===== src/rtl/channel_scheduler_pkg.sv =====
// Shared types and helpers for the channel scheduler: FSM state encoding
// and the saturating LLR magnitude used by the bit-to-LLR mapper.
package channel_scheduler_pkg;

    typedef enum logic {
        IDLE = 1'b0,
        HOLD = 1'b1
    } state_t;

    localparam int FRAME_CNT_W = 16;

    // Largest symmetric magnitude of a BITS-wide two's complement value.
    // The most negative code is excluded so +/- confidence stays symmetric.
    function automatic int llr_mag(input int bits);
        return (1 << (bits - 1)) - 1;
    endfunction

endpackage


===== src/rtl/channel_scheduler_llr_map.sv =====
// Combinational hard-decision to LLR mapper: bit 0 -> +mag, bit 1 -> -mag.
// When en is low every LLR reads as zero (no frame held).
module llr_map
    import channel_scheduler_pkg::*;
#(
    parameter int N    = 8,
    parameter int BITS = 4
) (
    input  logic                     en,
    input  logic [N-1:0]             bits,
    output logic [N-1:0][BITS-1:0]   llr
);

    localparam logic [BITS-1:0] POS_LLR = BITS'(llr_mag(BITS));
    localparam logic [BITS-1:0] NEG_LLR = BITS'(-llr_mag(BITS));

    // Map every held bit to its signed confidence value.
    always_comb begin
        llr = '0;
        for (int i = 0; i < N; i++) begin
            if (en) begin
                llr[i] = bits[i] ? NEG_LLR : POS_LLR;
            end
        end
    end

endmodule


===== src/rtl/channel_scheduler.sv =====
// Round-robin channel scheduler. Requesters offer codeword frames; one is
// granted per IDLE cycle, optionally corrupted by a flip mask, held as hard
// bits and presented downstream as LLRs until the decoder takes it.
//
// Handshakes: a transfer happens on a rising edge where valid and ready are
// both high. req_ready is combinational (one-hot grant, only in IDLE, never
// during reset). out_valid is held high in HOLD until out_ready is seen;
// out_llr/out_src stay constant for that whole interval.
module channel_scheduler
    import channel_scheduler_pkg::*;
#(
    parameter int BITS = 4,
    parameter int N    = 8,
    parameter int NREQ = 2
) (
    input  logic                          clk,
    input  logic                          rst,
    input  logic [NREQ-1:0]               req_valid,
    input  logic [NREQ-1:0][N-1:0]        req_data,
    output logic [NREQ-1:0]               req_ready,
    input  logic                          flip_en,
    input  logic [N-1:0]                  flip_mask,
    output logic                          out_valid,
    input  logic                          out_ready,
    output logic [N-1:0][BITS-1:0]        out_llr,
    output logic [$clog2(NREQ)-1:0]       out_src,
    output logic [FRAME_CNT_W-1:0]        frame_cnt,
    output state_t                        fsm_state
);

    localparam int SRC_W = $clog2(NREQ);

    state_t             state;
    logic [N-1:0]       data_q;
    logic [SRC_W-1:0]   rr_ptr;
    logic               grant_found;
    logic [SRC_W-1:0]   grant_idx;
    logic [SRC_W-1:0]   cand;
    logic [SRC_W-1:0]   next_ptr;

    // Rotating priority search: first valid requester at or after rr_ptr.
    always_comb begin
        grant_found = 1'b0;
        grant_idx   = '0;
        cand        = '0;
        for (int k = 0; k < NREQ; k++) begin
            cand = SRC_W'((int'(rr_ptr) + k) % NREQ);
            if (!grant_found && req_valid[cand]) begin
                grant_found = 1'b1;
                grant_idx   = cand;
            end
        end
    end

    // Pointer moves just past the winner so it has lowest priority next time.
    always_comb begin
        next_ptr = (grant_idx == SRC_W'(NREQ - 1)) ? '0 : grant_idx + SRC_W'(1);
    end

    // One-hot ready only for the winner, only while no frame is held.
    always_comb begin
        req_ready = '0;
        if (!rst && state == IDLE && grant_found) begin
            req_ready = NREQ'(1) << grant_idx;
        end
    end

    // Scheduler FSM: capture a frame in IDLE, release it on out_ready in HOLD.
    always_ff @(posedge clk) begin
        if (rst) begin
            state     <= IDLE;
            data_q    <= '0;
            out_src   <= '0;
            rr_ptr    <= '0;
            frame_cnt <= '0;
        end else begin
            case (state)
                IDLE: begin
                    if (grant_found) begin
                        data_q  <= req_data[grant_idx] ^ (flip_en ? flip_mask : '0);
                        out_src <= grant_idx;
                        rr_ptr  <= next_ptr;
                        state   <= HOLD;
                    end
                end
                HOLD: begin
                    if (out_ready) begin
                        frame_cnt <= frame_cnt + 16'd1;
                        state     <= IDLE;
                    end
                end
                default: state <= IDLE;
            endcase
        end
    end

    assign out_valid = (state == HOLD);
    assign fsm_state = state;

    llr_map #(
        .N    (N),
        .BITS (BITS)
    ) u_llr_map (
        .en   (out_valid),
        .bits (data_q),
        .llr  (out_llr)
    );

endmodule


===== config.mk =====
export PLATFORM = asap7
export DESIGN_NAME = channel_scheduler
export DESIGN_NICKNAME = d
export VERILOG_FILES = /design/src/rtl/channel_scheduler_pkg.sv /design/src/rtl/channel_scheduler_llr_map.sv /design/src/rtl/channel_scheduler.sv
export SDC_FILE = /design/constraint.sdc
export NUM_CORES = 1
export LEC_CHECK = 0
export ABC_AREA = 1
export CAP_MARGIN = 20
export CORE_UTILIZATION = 45
export CORNER = TC
export DETAILED_ROUTE_END_ITERATION = 6
export DONT_BUFFER_PORTS = 1
export HOLD_SLACK_MARGIN = 5.0
export PLACE_DENSITY = 0.69
export SYNTH_ARGS = -nofsm -noshare
export SYNTH_HDL_FRONTEND = slang
export SYNTH_HIERARCHICAL = 1
export SYNTH_MINIMUM_KEEP_SIZE = 0
export SYNTH_SLANG_ARGS = --single-unit

===== constraint.sdc =====
# times in ps, capacitances in fF
create_clock -name clk -period 290 [get_ports clk]
set_clock_uncertainty 5 [all_clocks]
set_input_delay 43.5 -clock clk [delete_from_list [all_inputs] [get_ports clk]]
set_output_delay 43.5 -clock clk [all_outputs]
set_load 0.5 [all_outputs]

==> run metrics, run 1 <==
I/O pin count 83; M4 Usage GRT 0.0312; CTS root buf BUFx2; Crit Path Category reg2out; post-synth top area cell DFFHQNx1; Detail Route Antenna Nets 0; Cell Chain, Critical Path AO21x1 -> BUFx3 -> OR2x2 -> NOR2x1; Syn-to-layout area delta 2.81%; GRT M3 Usage 0.113; Starting Density 0.460; Worst setup SP type flop; DR DRC count 0; IO Port Bufs 0; Longest Clk Path Bufs 2; Final nets ~270; H-tree depth 1; share of post-route cells with drive strength above 1 0.318; worst vdd ir between 0.002 and 0.0025 V; Synth top area share 0.276; register area share after synthesis 0.276; Final period util 0.942; chip height 9.97 um; WP data arrival ~220 ps; Max Cap Viol 0; Critical Path End Type output pin; Highest Clock Rate 3.66 GHz; pwr dens between 7000 and 8000 mW/mm^2; RSZ-0062 raised after global routing no; Final Util 0.472; setup TNS 0 ps; Worst-Skew Late Latency between 50 and 60 ps; largest stage delay on the critical path about 63 ps; Vias/cell 5.96; Post-Syn Nets 280; vias in the first global route 1786; Critical Path RT about 240 ps; drt wl/cell 1.59 um; HPWL after DPL around 380 um; Placeable Area 62.2 um^2; Clock Sinks 27; Synth warnings 33; CTS tree done; grt M2 use 0.130; Slew HR 0.726; Post-Syn Instances 250; Pre-Repair DR Iteration Count 2; largest net degree at the start of global routing 22; Tot GR Track Use 0.0608; ANT cells 0; RD Place Congestion 0.520; total leakage power 22.6 nW; post-synthesis register bit count 27; crit path max-delay cell type DFFHQNx1; final setup fails 0; die area 99.3 um^2; Num CTS Buffers 3; status completed; synthesized area per cell 0.114 um^2; Total Wirelength between 400 and 500 um; total grt overflow 0; mapped cell area 28.6 um^2; Final Max Slew Viols 0; Most Crowded Layer GR M2; Initial DRC Count 26; FP Rows 29; DR vias 1789; Min-Delay Path Class in2reg; ranking of synthesized cells by area DFFHQNx1 (28%), NAND2x1 (7.4%), INVx1 (6.7%), AND2x2 (6.4%), NOR2x2 (6.1%); worst-path maximum fanout 18; die width 9.97 um; Hold Fails Final Rpt 0; Clock transition at path regs 45 ps; actual slew at the worst max-slew pin 87.8 ps; Synth cell types 26; first-pass GRT wire length 781 um; min Tclk post-route 273 ps
## cell usage after synthesis
cell type,number
NAND2x1,24
AOI211x1,1
AND4x2,1
BUFx6f,2
BUFx2,21
NAND3x1,2
DFFHQNx1,27
NOR3x1,3
INVx1,44
OAI21x1,12
OA21x2,4
AND2x2,21
AOI21x1,15
NOR2x1,19
INVx2,1
INVx11,1
INVx4,1
BUFx12f,1
AND3x1,5
OR2x2,2
OA211x2,5
XOR2x2,8
NOR2x2,12
NAND2x2,4
AO21x1,13
AND2x4,1
## final timing paths
kind                startpoint            end  slack, ps  cells past startpoint
setup / recovery        rr_ptr   req_ready[1]         17                      4
setup reg to reg  frame_cnt[1]  frame_cnt[10]         45                      7
hold / removal    req_data[12]      data_q[4]          7                      3
hold reg to reg   frame_cnt[1]   frame_cnt[1]         55                      1
## power by group
group / total, W / switching, W / internal [W]
registers: 0.000119 / 0.00000323 / 0.000116
logic: 0.0000559 / 0.0000320 / 0.0000238
clock network: 0.0000462 / 0.0000320 / 0.0000142
## registers in the layout (all words and copies together) (netlist names)
register,cells
data_q,8
frame_cnt,16
fsm_state,1
out_src,1
rr_ptr,1
## layer usage
| layer | part of all wire | routed length (um) |
|---|---|---|
| M2 | 0.39 | 186 |
| M3 | 0.43 | 207 |
| M4 | 0.11 | 52 |
| M5 | 0.059 | 28 |
| M6 | 0 | 0 |
| M7 | 0 | 0 |
## final cells by class
class                           count  area [um^2]
Clock buffer                        4        0.292
Fill cell                         328         32.8
Inverter                           47         2.26
Multi-Input combinational cell    152         16.3
Sequential cell                    27         7.87
Tap cell                           58         1.69
Timing Repair Buffer               12        0.904
## cell usage in the layout (no fill, tap or decap)
cell type  instances
INVx11             1
NOR2x1            19
NAND2x2            4
INVx4              1
NOR2x2            12
OAI21x1           12
INVx2              1
OA211x2            5
INVx1             44
XOR2x2             8
AOI21x1           15
AND3x1             5
NAND2x1           24
AOI211x1           1
BUFx2             14
NOR3x1             3
AO21x1            13
AND2x4             1
DFFHQNx1          27
AND2x2            21
AND4x2             1
NAND3x1            2
BUFx3              2
OA21x2             4
OR2x2              2
## what timing repair did
action	CTS	global route
setup buffers	0	0
resized for setup	0	0
hold buffers	9	1
endpoints found under the hold margin	16	1
## critical path, delay by kind of cell, from the launching register on
family / cells / cell delay [ps]
buffers and inverters: 1 / 37
AND/OR/NAND/NOR: 2 / 47
flip-flops: 1 / 63
AO/OA/AOI/OAI: 1 / 26
## stage by stage
stage	hold slack, ps	power, W	area (um^2)	setup slack [ps]	cells
6_report	7.23	0.000221	29.4	16.9	300
5_1_grt	5.75	0.000229	29.4	7.17	300
4_1_cts	5.31	0.000224	29.3	14.5	299
3_5_place_dp	37.4	0.000177	28.3	51.3	286
3_3_place_gp	37.1	0.000176	28.3	54.8	286
2_1_floorplan	54.3	0.000183	28.6	59.0	250
## logic make-up after synthesis
logic type	after synthesis	synth area share
AOI/OAI and AO/OA	50	0.191
buffers and inverters	71	0.152
and+or+nand+nor	94	0.336
DFF	27	0.276
xor gates and xnor gates	8	0.0449
No activity file was read; power rests on OpenSTA's default activity.
==> run 2: changes to the inputs <==
--- a/config.mk
+++ b/config.mk
@@ -12,7 +12,6 @@
 export DETAILED_ROUTE_END_ITERATION = 6
 export DONT_BUFFER_PORTS = 1
 export HOLD_SLACK_MARGIN = 5.0
-export PLACE_DENSITY = 0.69
 export SYNTH_ARGS = -nofsm -noshare
 export SYNTH_HDL_FRONTEND = slang
 export SYNTH_HIERARCHICAL = 1
==> run 2 against run 1 <==
Cell count grew 0.67%. Count of clock-buffer cells in the layout unchanged. Via count is 1.9% lower. Clock power is 1% higher. Critical path depth unchanged. Maximum frequency rose by 0.65%. Non-clock buffer count is 2 higher. Total power is 0.69% higher. Die area unchanged. Register-to-register slack about the same. Worst setup slack improved by 1.8 ps. Critical endpoint is now req_ready[0].
==> run metrics, run 2 (synthesis gave the netlist of run 1 again) <==
total leakage power 22.8 nW; Longest Clk Path Bufs 2; post-CTS sizing 0; FP Rows 29; Pre-Repair DR Iteration Count 2; total grt overflow 0; HPWL after DPL 400 um; reg2reg setup slack 45 ps; Syn-to-layout area delta 3.37%; WP data arrival 223 ps; hold-fix buffers at CTS 9; Largest register FFs 16; Reg with most FFs frame_cnt; worst-path maximum fanout 11; Total Wirelength 484 um; Final Instance Area 29.5 um^2; setup TNS 0 ps; chip height 9.97 um; Clock Sinks 27; CTS tree done; Tot GR Track Use 0.0629; DR vias between 1500 and 2000; CTS root buf BUFx2; first-pass GRT wire length 800 um; RSZ-0062 raised after global routing no; IO Port Bufs 0; share of post-route cells with drive strength above 1 0.324; die area 99.3 um^2; Final Max Slew Viols 0; largest net degree at the start of global routing 22; pwr dens 7550 mW/mm^2; most common cell after layout, fill and taps aside INVx1; H-tree depth 1; most frequent cells in the layout INVx1 (44), DFFHQNx1 (27), NAND2x1 (24); Hold Fails Final Rpt 0; Worst-Skew Late Latency about 52 ps; Min-Delay Path Class in2reg; Final Util 0.475; status completed; RD Place Congestion 0.529; registers with the most flip-flops frame_cnt (16), data_q (8); drt wl/cell 1.60 um; Initial DRC Count 23; Placeable Area 62.2 um^2; ANT cells 0; die width 9.97 um; Final period util 0.936; dpl cell area 28.4 um^2; post-CTS setup buffer count 0; Crit Path Category reg2out; I/O pin count 83; DR DRC count 0; Max Cap Viol 0; Slew HR 0.725; vias in the first global route between 1500 and 2000; Highest Clock Rate 3.68 GHz; actual slew at the worst max-slew pin about 90 ps; Starting Density 0.460; Final nets 275; Worst setup SP type flop; Critical Path End Type output pin; Critical Path RT 242 ps; Clock transition at path regs about 46 ps; min Tclk post-route 271 ps; Num CTS Buffers 3; final setup fails 0; worst vdd ir 0.00185 V; Fillers 351; Vias/cell 5.81; Detail Route Antenna Nets 0
## run 2: cell types whose count changed in the layout (fill, tap and decap cells not counted)
cell	previous run	this run
BUFx2	14	15
BUFx3	2	3
## run 2: path summary, 6_finish.rpt
check               startpoint             to  cells past startpoint
hold / removal    flip_mask[1]      data_q[1]                      3
setup reg to reg  frame_cnt[1]  frame_cnt[10]                      7
setup / recovery     fsm_state   req_ready[0]                      4
hold reg to reg   frame_cnt[1]   frame_cnt[1]                      1
## run 2: layout make-up
cell class	instances	area (um^2)	area share
clock buffers	4	0.292	0.00988
inverters	47	2.26	0.0765
multi-input cells	152	16.3	0.554
flip-flops and latches	27	7.87	0.267
well taps	58	1.69	0.0573
repair buffers	14	1.06	0.0360
## run 2: where the power goes
part	leakage, nW	switching [W]	internal (W)
Clock	0.273	0.0000326	0.0000142
Sequential	6.01	0.00000325	0.000116
Combinational	16.5	0.0000323	0.0000245
## run 2: routing by layer
layer  wire length, um  GRT usage  vias to the layer above  share of wire
M7                   0          0                        -              0
M4                  51     0.0329                       47           0.11
M6                   0          0                        0              0
M3                 209      0.121                       98           0.43
M5                  31     0.0236                        0          0.064
M1                   -          -                      734              -
M2                 191      0.130                      876           0.39
## run 2: metrics by stage
| step | total power [W] | hold slack, ps | instances | worst slack [ps] |
|---|---|---|---|---|
| 2_1_floorplan | 0.000183 | 54.3 | 250 | 59.0 |
| 3_3_place_gp | 0.000177 | 36.3 | 287 | 53.5 |
| 3_5_place_dp | 0.000178 | 36.3 | 287 | 51.2 |
| 4_1_cts | 0.000225 | 5.16 | 300 | 14.2 |
| 5_1_grt | 0.000230 | 11.8 | 302 | 6.20 |
| 6_report | 0.000223 | 13.3 | 302 | 18.6 |
## run 2: worst max-delay path, stage by stage, from the launching register on
cell      delay [ps]
DFFHQNx1          71
AND2x2            31
BUFx3             32
NAND2x1           23
NOR2x1            15
